<file path="config.mk">
export PLATFORM = asap7
export DESIGN_NAME = multdiv_sequencer
export DESIGN_NICKNAME = d
export VERILOG_FILES = /design/src/rtl/multdiv_sequencer.sv
export SDC_FILE = /design/constraint.sdc
export NUM_CORES = 1
export LEC_CHECK = 0
export BUFFER_PORTS_ARGS = -buffer_cell BUFx2_ASAP7_75t_R
export CAP_MARGIN = 15
export CORE_MARGIN = 1
export CORE_UTILIZATION = 34
export CORNER = TC
export CTS_CLUSTER_DIAMETER = 8
export CTS_CLUSTER_SIZE = 12
export DETAILED_ROUTE_END_ITERATION = 10
export HOLD_SLACK_MARGIN = 2.0
export MAX_ROUTING_LAYER = M5
export PLACE_DENSITY = 0.61
export RECOVER_POWER = 25
export SYNTH_ARGS = -nofsm -noshare
export SYNTH_HDL_FRONTEND = slang
export SYNTH_SLANG_ARGS = --single-unit
</file>
<file path="constraint.sdc">
# times in ps, capacitances in fF
create_clock -name clock -period 375 [get_ports clock]
set_input_delay 93.75 -clock clock [delete_from_list [all_inputs] [get_ports clock]]
set_output_delay 93.75 -clock clock [all_outputs]
set_load 3 [all_outputs]
</file>
<file path="src/rtl/multdiv_sequencer.sv">
// Execute-stage sequencer for the shared multi-cycle multiply/divide unit:
// accepts MUL/DIV in X, stalls the front end, pulses start, waits for ready or timeout, writes back.
module multdiv_sequencer #(
    parameter int unsigned TIMEOUT = 40,
    parameter int unsigned RSTATUS = 30
) (
    input  logic        clock,
    input  logic        resetn,
    input  logic        x_valid,
    input  logic [4:0]  x_opcode,
    input  logic [4:0]  x_aluop,
    input  logic [4:0]  x_rd,
    input  logic        x_flush,
    input  logic        md_rdy,
    input  logic        md_exc,
    input  logic [31:0] md_result,
    output logic        ctrl_mult,
    output logic        ctrl_div,
    output logic        stall,
    output logic        md_we,
    output logic [4:0]  md_waddr,
    output logic [31:0] md_wdata,
    output logic        busy
);

    typedef enum logic [1:0] {IDLE, START, BUSY, WB} state_t;

    localparam logic [7:0] LAST_COUNT = 8'(TIMEOUT - 1);
    localparam logic [4:0] STATUS_REG = 5'(RSTATUS);

    state_t      state;
    state_t      state_next;
    logic        is_md;
    logic        timeout_hit;
    logic        op_div;
    logic [4:0]  rd_q;
    logic        exc_q;
    logic [31:0] result_q;
    logic [7:0]  count;

    assign is_md = x_valid & ~x_flush & (x_opcode == 5'b00000)
                 & ((x_aluop == 5'b00110) | (x_aluop == 5'b00111));
    assign timeout_hit = (count == LAST_COUNT);

    always_ff @(posedge clock or negedge resetn) begin
        if (!resetn) begin
            state <= IDLE;
        end else begin
            state <= state_next;
        end
    end

    // Flush outranks both ready and timeout; ready outranks timeout.
    always_comb begin
        state_next = state;
        unique case (state)
            IDLE:  if (is_md) state_next = START;
            START: state_next = x_flush ? IDLE : BUSY;
            BUSY: begin
                if (x_flush) begin
                    state_next = IDLE;
                end else if (md_rdy || timeout_hit) begin
                    state_next = WB;
                end
            end
            WB:    state_next = IDLE;
        endcase
    end

    always_ff @(posedge clock or negedge resetn) begin
        if (!resetn) begin
            op_div   <= 1'b0;
            rd_q     <= '0;
            exc_q    <= 1'b0;
            result_q <= '0;
            count    <= '0;
        end else begin
            unique case (state)
                IDLE: begin
                    if (is_md) begin
                        op_div <= x_aluop[0];
                        rd_q   <= x_rd;
                    end
                end
                START: count <= '0;
                BUSY: begin
                    count <= count + 8'd1;
                    if (md_rdy) begin
                        exc_q    <= md_exc;
                        result_q <= md_result;
                    end else if (timeout_hit) begin
                        exc_q <= 1'b1;
                    end
                end
                WB: ;
            endcase
        end
    end

    always_comb begin
        ctrl_mult = 1'b0;
        ctrl_div  = 1'b0;
        stall     = 1'b0;
        md_we     = 1'b0;
        md_waddr  = '0;
        md_wdata  = '0;
        busy      = (state != IDLE);
        unique case (state)
            IDLE:  stall = is_md;
            START: begin
                stall     = ~x_flush;
                ctrl_mult = ~op_div;
                ctrl_div  = op_div;
            end
            BUSY:  stall = ~x_flush;
            WB: begin
                if (exc_q) begin
                    md_we    = 1'b1;
                    md_waddr = STATUS_REG;
                    md_wdata = op_div ? 32'd5 : 32'd4;
                end else begin
                    md_we    = (rd_q != 5'd0);
                    md_waddr = rd_q;
                    md_wdata = result_q;
                end
            end
        endcase
    end

endmodule

</file>
==> flow_summary.yaml, run 1 <==
outcome:
  outcome: "complete, no violations"
timing:
  worst_slew_pin_slew_ps: 232
  final.min_clock_period_ps: 364
  finalSetupTns_ps: 0
  hold_viol: 0
  min_period_over_period_pct: 96.9
  drv_slew: 0
  setup_violations: 0
  fmax_ghz: 2.75
  slew_headroom_pct: 27.4
  finClkSkew_ps: 5.73
  rsz0062_at_grt: "false"
setup_path:
  crit_family: "simple AND/OR/NAND/NOR gates"
  crit_chain: "OR2x2, OR2x6, BUFx12f, NOR2x1, BUFx2"
  ff2ff_path_depth: 7
  end_kind: "primary output"
  crit_type: "flop to primary output"
  crit_start: "state[1]"
  cp_max_fo: 13
  cp_slowest_cell: "DFFASRHQNx1"
  max_stage_delay_ps: 72
  crit_buf_inv: 2
  r2r-end: "result_q[5]"
  worstPathArrival_ps: 270
  critPathRequiredTime_ps: 281
  r2r-start: "state[1]"
  r2r_slack_ps: 89
  start_kind: "flop"
logic_synthesis:
  synth_cell_types: 27
  postSynthAreaPerCell_sq_um: 0.149
  synth_top_area_cell: "DFFASRHQNx1"
  ys_top_cells_by_area: "DFFASRHQNx1, OAI21x1, NOR2x1, NAND2x1, AOI21x1"
  syn_inst: 253
  seq_area_frac_synth_pct: 49.2
  synthArstFlopShare_pct: 100
  synth_top_area_share_pct: 49.2
  ys_ff_latch: 49
  synth-main-ff-cell: "DFFASRHQNx1"
  synth.most_common_cell: "DFFASRHQNx1"
  netlist_area_sq_um: 37.7
  yosys-top-cells-count: "DFFASRHQNx1, OAI21x1, NOR2x1"
  yosys_warnings: 1
finish:
  area_growth_pct: 32.3
  multi_input_area_sq_um: 17.0
  final_nets: 452
  drive_gt1_share_pct: 34.3
  ff_latch_area_sq_um: 18.6
  num_antenna_cells: 0
  nFillCells: 597
  final_area_sq_um: 49.9
grt:
  grt_pass1_wl_mm: 1.24
  grt.total_usage_pct: 7.91
  overflow: 0
  grt_max_degree: 50
  grt_pass1_vias: 2778
worst_hold_path:
  worstHoldEndpoint: "result_q[28]"
  hold_path_depth: 3
  hp-class: "input port to flop"
  hp-start: "md_result[28]"
route:
  post_drt_wl_per_cell_um: 1.57
  drt_iter0_markers: 59
  final_antenna_net_count: 0
  wl_m3_um: 334
  avgViaCountPerCell: 5.76
  wl_m4_um: 79
  wl_m2_um: 291
  first_pass_iters: 3
  totalWireLength_um: 748
  drc: 0
  route.vias.total: 2738
clock_tree:
  cts_max_level: 2
  cts_sinks: 49
  holdBufCountCts: 0
  numCtsBuffers: 5
  clock_latency_ps: 56
  cts_buffer_depth: 2
  cts_tree: "built"
  cts-root-buf: "BUFx2"
  clkSlewWorstSetupHoldPaths_ps: 42
place:
  port_buffers: 94
  dp_hpwl_um: 572
  gp_congestion: 0.571
  placed_area_sq_um: 48.4
floorplanning:
  die_area_sq_um: 157
  coreArea_sq_um: 107
  die_x_um: 12.5
  initial_core_util_pct: 35.1
  rows: 38
  ios: 95
  die_h_um: 12.5
power_and_ir_drop:
  leakage_nw: 41.1
  ir_drop_mv: 2.02
  power_density_mw_per_mm2: 5840
job:
  maxCapViolations: 0
-- cell families after synthesis --
kind of cell / share of synthesized area [%]
other: 0.116
AND/OR/NAND/NOR: 23.5
buffers and inverters: 6.11
flip-flops: 49.2
AO/OA/AOI/OAI: 20.6
XOR/XNOR: 0.425
-- final cells by class --
cell class                      instances  share of cell area [%]
Timing Repair Buffer                  109                    17.2
Tap cell                               76                    4.44
Inverter                               16                    1.49
Clock buffer                            7                    1.23
Multi-Input combinational cell        169                    34.1
Tie cell                               49                    4.29
Sequential cell                        49                    37.2
-- placed cells by master, fill, tap and decap left out, drive strengths merged, types with 7 or more instances in the layout --
cell type / Yosys / final
INV: 16 / 16
OAI21: 41 / 41
OA21: 7 / 7
TIEHI: 1 / 49
AOI21: 7 / 7
NAND2: 37 / 37
AO21: 8 / 8
BUF: 18 / 116
DFFASRHQN: 49 / 49
NOR2: 37 / 37
-- worst min-delay path, cell delays in order --
cell and delay [ps]:
BUFx2 15, NAND2x1 12, OAI21x1 8
-- power breakdown --
part	switching, W	internal, W	leakage (nW)
clock network	0.0000458	0.0000252	0.648
registers	0.0000205	0.000155	8.93
logic	0.0000206	0.0000244	31.6
total	0.0000868	0.000205	41.1
-- stage by stage --
stage	util, %	worst slack [ps]	power, W	std cells	hold slack [ps]
finish	46.4	11.5	0.000292	475	49.9
global route	46.4	0.0494	0.000304	475	44.6
CTS	46.3	1.27	0.000295	474	47.5
detailed placement	45.0	25.1	0.000226	463	57.2
global placement	45.0	26.8	0.000225	463	56.3
floorplan	-	26.5	0.000208	301	54.2
-- registers in the layout, summed over array words and instances, names as in the netlist --
| register | cells |
|---|---|
| result_q | 32 |
| rd_q | 5 |
| exc_q | 1 |
| state | 2 |
| count | 8 |
| op_div | 1 |
-- per-layer routing --
metal	up-vias	track usage [%]	share of wire [%]
M6	0	-	0
M4	48	2.76	11
M3	148	11.6	45
M1	1070	-	-
M2	1472	13.4	39
M7	-	-	0
M5	0	2.15	5.6
-- worst max path at each step --
stage | slack, ps | to | cells after the start
6_report | 11 | md_wdata[20] | 5
5_1_grt | 0.05 | md_wdata[20] | 5
4_1_cts | 1 | stall | 7
3_5_place_dp | 25 | stall | 6
3_3_place_gp | 27 | stall | 6
2_1_floorplan | 26 | stall | 6
-- what timing repair did --
action	in CTS	in global routing
setup endpoints to repair	21	1
resized for setup	8	4
pin swaps	1	1
setup buffers	4	1
No activity file was read; power rests on OpenSTA's default activity.
==> run 2: changes to the inputs <==
==> constraint.sdc (replaced) <==
# times in ps, capacitances in fF
create_clock -name clock -period 360 [get_ports clock]
set_input_delay 90 -clock clock [delete_from_list [all_inputs] [get_ports clock]]
set_output_delay 90 -clock clock [all_outputs]
set_load 3 [all_outputs]
==> run 2 against run 1 <==
Compared with the run above:
- setup slack got worse by 3.3 ps
- flip-flop and latch count did not move
- routed wire length fell by 3.3%
- cell count grew 0.21%
- core utilization grew 0.15 points
- design area rose by 0.32%
- first-iteration DRC count is 39% lower
- critical path type unchanged
- highest routed layer unchanged
==> flow_summary.yaml, run 2 (same netlist as run 1, synthesis figures left out) <==
outcome:
  outcome: "complete, no violations"
finish:
  num_antenna_cells: 0
  largest_reg_flops: 32
  final_nets: 453
  area_growth_pct: 32.7
  largest-register: "result_q"
  layout_commonest_cell: "BUFx2"
  nFillCells: 577
  layout_common_cells: "BUFx2, DFFASRHQNx1, TIEHIx1"
  ff_latch_area_sq_um: 18.6
  final_area_sq_um: 50.1
  top_regs: "result_q x32, count x8, rd_q x5"
  multi_input_area_sq_um: 17.0
  drive_gt1_share_pct: 34.5
power_and_ir_drop:
  power_density_mw_per_mm2: 6110
  clkPwrFrac_pct: 24.9
  cell_internal_pwr_w: 0.000214
  comb_power_share_pct: 15.3
  swShare_pct: 30.0
  p_sw_w: 0.0000919
  leakage_nw: 41.6
  ir_drop_mv: 2.28
  seqPwrFrac_pct: 59.8
route:
  drt_iter0_markers: 36
  drc: 0
  totalWireLength_um: 723
  first_pass_iters: 3
  post_drt_wl_per_cell_um: 1.52
  avgViaCountPerCell: 5.64
  route.vias.total: 2686
  final_antenna_net_count: 0
floorplanning:
  die_h_um: 12.5
  rows: 38
  die_x_um: 12.5
  initial_core_util_pct: 35.1
  ios: 95
  coreArea_sq_um: 107
  die_area_sq_um: 157
grt:
  grt_max_degree: 50
  grt_pass1_vias: 2721
  grt_pass1_wl_mm: 1.18
  grt.total_usage_pct: 7.49
  overflow: 0
clock_tree:
  clock_latency_ps: 56
  holdBufCountCts: 0
  cts-root-buf: "BUFx2"
  cts_max_level: 2
  numCtsBuffers: 5
  cts_tree: "built"
  clkSlewWorstSetupHoldPaths_ps: 44
  cts_buffer_depth: 2
  cts_sinks: 49
timing:
  finalSetupTns_ps: 0
  drv_slew: 0
  worst_slew_pin_slew_ps: 216
  fmax_ghz: 2.84
  setup_violations: 0
  slew_headroom_pct: 32.6
  final.min_clock_period_ps: 352
  rsz0062_at_grt: "true"
  hold_ws_ps: 46.2
  hold_viol: 0
  worst_slack_ps: 8.15
  finClkSkew_ps: 6.34
  min_period_over_period_pct: 97.7
place:
  dp_hpwl_um: 559
  gp_congestion: 0.574
  placed_area_sq_um: 48.5
  port_buffers: 94
  pre_cts_slack_ps: 34.3
setup_path:
  r2r-end: "result_q[13]"
  worstPathArrival_ps: 262
  end_kind: "primary output"
  start_kind: "flop"
  critPathRequiredTime_ps: 270
  r2r-start: "state[1]"
  r2r_slack_ps: 76
  crit_type: "flop to primary output"
  ff2ff_path_depth: 7
  cp_max_fo: 5
worst_hold_path:
  hp-start: "md_result[28]"
  hp-class: "input port to flop"
  worstHoldEndpoint: "result_q[28]"
  hold_path_depth: 3
job:
  maxCapViolations: 0
run 2: changes by cell type in the layout (fill, tap and decap cells not counted), sizes merged:
cell / delta
INV: +1
run 2: critical path, stage by stage, from the launching register on:
cell and delay [ps]:
DFFASRHQNx1 70, BUFx6f 24, NAND2x2 9, OR5x1 41, OR2x2 28, NAND2x1 11, BUFx3 22
run 2: power by group through the flow:
stage,sequential [W],combinational (W),clock (W)
final,0.000183,0.0000468,0.0000761
after global routing,0.000185,0.0000499,0.0000828
after CTS,0.000183,0.0000472,0.0000795
after detailed placement,0.000188,0.0000472,0
after global placement,0.000188,0.0000464,0
after floorplan,0.000186,0.0000309,0
run 2: layout make-up:
cell class                      count  area share (%)
Clock buffer                        6            1.14
Clock inverter                      1           0.146
Inverter                           16            1.46
Multi-Input combinational cell    169            33.9
Sequential cell                    49            37.1
Tap cell                           76            4.43
Tie cell                           49            4.28
Timing Repair Buffer              110            17.6
run 2: per-layer routing:
| layer | GRT usage, % | wire length, um |
|---|---|---|
| M2 | 12.3 | 271 |
| M3 | 11.1 | 328 |
| M4 | 3.02 | 81 |
| M5 | 1.88 | 41 |
| M6 | - | 0 |
| M7 | - | 0 |
run 2: metrics by stage:
step	std cells	power, W	utilization, %
3_5_place_dp	465	0.000236	45.2
4_1_cts	476	0.000310	46.4
6_report	476	0.000306	46.6
3_3_place_gp	465	0.000235	45.2
2_1_floorplan	301	0.000217	-
5_1_grt	476	0.000318	46.6
run 2: what timing repair did:
action / 4_1_cts / 5_1_grt
setup buffers: 4 / 0
pin swaps: 1 / 0
setup endpoints to repair: 9 / 4
gates resized for setup: 9 / 3
run 2: worst max path at each step:
stage                          start     to  slack [ps]  cells past startpoint
final                       state[0]  stall           8                      6
after global routing        state[0]  stall          -2                      6
after CTS                   state[0]  stall           1                      6
after detailed placement  x_aluop[3]  stall          34                      6
after global placement    x_aluop[3]  stall          35                      6
after floorplan           x_aluop[3]  stall          19                      6
==> run 3: changes to the inputs <==
--- a/config.mk
+++ b/config.mk
@@ -5,7 +5,7 @@
 export SDC_FILE = /design/constraint.sdc
 export NUM_CORES = 1
 export LEC_CHECK = 0
-export BUFFER_PORTS_ARGS = -buffer_cell BUFx2_ASAP7_75t_R
+export BUFFER_PORTS_ARGS = -buffer_cell BUFx4_ASAP7_75t_R
 export CAP_MARGIN = 15
 export CORE_MARGIN = 1
 export CORE_UTILIZATION = 34
==> constraint.sdc (replaced) <==
# times in ps, capacitances in fF
create_clock -name clock -period 360 [get_ports clock]
set_input_delay 90 -clock clock [delete_from_list [all_inputs] [get_ports clock]]
set_output_delay 90 -clock clock [all_outputs]
set_load 0.5 [all_outputs]
==> run 3 against run 2 <==
Compared with the run above:
- cell count increased by 1.5%
- clock-buffer cell count unchanged
- combinational power increased by 12%
- critical path depth decreased by 1
- via count increased by 1.2%
- clock skew decreased by 0.98 ps
- clock power increased by 1%
- power increased by 3.4%
- largest power group unchanged
==> flow_summary.yaml, run 3 (same netlist as run 1, synthesis figures left out) <==
setup_path:
  end_kind: "primary output"
  r2r-end: "result_q[0]"
  crit_chain: "OR2x2, OR2x6, BUFx12f, NOR2x2, BUFx4"
  start_kind: "flop"
  r2r_slack_ps: 78
  crit_family: "simple AND/OR/NAND/NOR gates"
  worstPathArrival_ps: 262
  cp_max_fo: 8
  crit_buf_inv: 2
  max_stage_delay_ps: 73
  ff2ff_path_depth: 6
  critPathRequiredTime_ps: 270
  crit_type: "flop to primary output"
  r2r-start: "state[0]"
  cp_slowest_cell: "DFFASRHQNx1"
  crit_cells: 5
power_and_ir_drop:
  leakage_nw: 52.8
  finalPower_w: 0.000317
  clkPwrFrac_pct: 24.3
  p_sw_w: 0.0000967
  comb_power_share_pct: 16.5
  power_density_mw_per_mm2: 5750
  cell_internal_pwr_w: 0.000220
  ir_drop_mv: 2.48
  seqPwrFrac_pct: 59.2
  swShare_pct: 30.5
route:
  route.vias.total: 2719
  avgViaCountPerCell: 5.63
  first_pass_iters: 2
  post_drt_wl_per_cell_um: 1.57
  final_antenna_net_count: 0
  drc: 0
  totalWireLength_um: 757
  drt_iter0_markers: 53
grt:
  grt_max_degree: 50
  overflow: 0
  grt_pass1_wl_mm: 1.26
  grt.total_usage_pct: 8.09
  grt_pass1_vias: 2806
floorplanning:
  coreArea_sq_um: 107
  die_area_sq_um: 157
  rows: 38
  die_x_um: 12.5
  ios: 95
  die_h_um: 12.5
  initial_core_util_pct: 35.1
timing:
  worst_slew_pin_slew_ps: 224
  fmax_ghz: 2.84
  drv_slew: 0
  setup_violations: 0
  hold_viol: 0
  rsz0062_at_grt: "true"
  slew_headroom_pct: 29.9
  finClkSkew_ps: 5.35
  hold_ws_ps: 52.7
  final.min_clock_period_ps: 352
  min_period_over_period_pct: 97.9
  finalSetupTns_ps: 0
job:
  maxCapViolations: 0
place:
  port_buffers: 94
  gp_congestion: 0.540
  dp_hpwl_um: 583
finish:
  top_regs: "result_q x32, count x8, rd_q x5"
  largest_reg_flops: 32
  nFillCells: 578
  layout_commonest_cell: "BUFx4"
  area_growth_pct: 45.8
  layout_common_cells: "BUFx4, DFFASRHQNx1, TIEHIx1"
  drive_gt1_share_pct: 40.0
  largest-register: "result_q"
  final_nets: 460
  num_antenna_cells: 0
clock_tree:
  holdBufCountCts: 0
  cts_sinks: 49
  clkSlewWorstSetupHoldPaths_ps: 43
  cts-root-buf: "BUFx2"
  numCtsBuffers: 5
  cts_tree: "built"
  cts_max_level: 2
  clock_latency_ps: 57
  cts_buffer_depth: 2
worst_hold_path:
  hp-class: "input port to flop"
  worstHoldEndpoint: "result_q[11]"
  hp-start: "md_result[11]"
  hold_path_depth: 3
outcome:
  outcome: "complete, no violations"
[run 3: cell types whose count changed in the layout (fill, tap and decap cells not counted), sizes merged]
cell	change
BUF	+7
[run 3: power groups by stage]
stage / sequential, W / combinational (W) / clock (W)
after floorplan: 0.000186 / 0.0000309 / 0
after global routing: 0.000189 / 0.0000556 / 0.0000850
after global placement: 0.000188 / 0.0000519 / 0
after CTS: 0.000183 / 0.0000527 / 0.0000797
after detailed placement: 0.000188 / 0.0000527 / 0
final: 0.000187 / 0.0000524 / 0.0000769
[run 3: cell type report]
type	count	area (sq um)	share of cell area, %
clock buffers	6	0.569	1.03
inverters	16	0.729	1.32
multi-input cells	169	18.1	32.8
flip-flops and latches	49	18.6	33.8
tie cells	49	2.14	3.90
clock inverters	1	0.0729	0.132
well taps	76	2.22	4.03
repair buffers	117	12.7	23.0
[run 3: metal layers]
layer  GRT usage (%)  vias up  routed length, um
M7                 -        -                  0
M6                 -        0                  0
M5              2.18        0                 44
M4              3.02       47                 82
M3              11.7      156                346
M2              13.8     1430                283
M1                 -     1086                  -
[run 3: tightest hold or removal path, delay by kind of cell]
kind                   cells  cell delay [ps]
and+or+nand+nor            1               12
buffers and inverters      1               22
AOI/OAI and AO/OA          1                8
[run 3: worst max path at each step]
| stage | startpoint | to | slack (ps) |
|---|---|---|---|
| final | state[1] | md_wdata[23] | 8 |
| after CTS | state[1] | stall | 2 |
| after global placement | x_aluop[3] | stall | 29 |
| after global routing | state[1] | md_wdata[23] | -5 |
| after detailed placement | x_aluop[3] | stall | 27 |
| after floorplan | x_aluop[3] | stall | 29 |
[run 3: what timing repair did]
item	in CTS	in global routing
resized for setup	9	41
pin swaps	1	2
setup buffers	3	8
endpoints found under the setup margin	23	23
gates cloned	0	1
[run 3: metrics by stage]
step | worst slack (ps) | util (%) | cell area (sq um) | cells
after global routing | -4.94 | 51.2 | 55.0 | 483
after detailed placement | 27.2 | 47.7 | 51.2 | 464
after floorplan | 29.3 | - | 39.8 | 301
after CTS | 1.91 | 48.9 | 52.5 | 474
final | 7.66 | 51.2 | 55.0 | 483
after global placement | 28.8 | 47.7 | 51.2 | 464
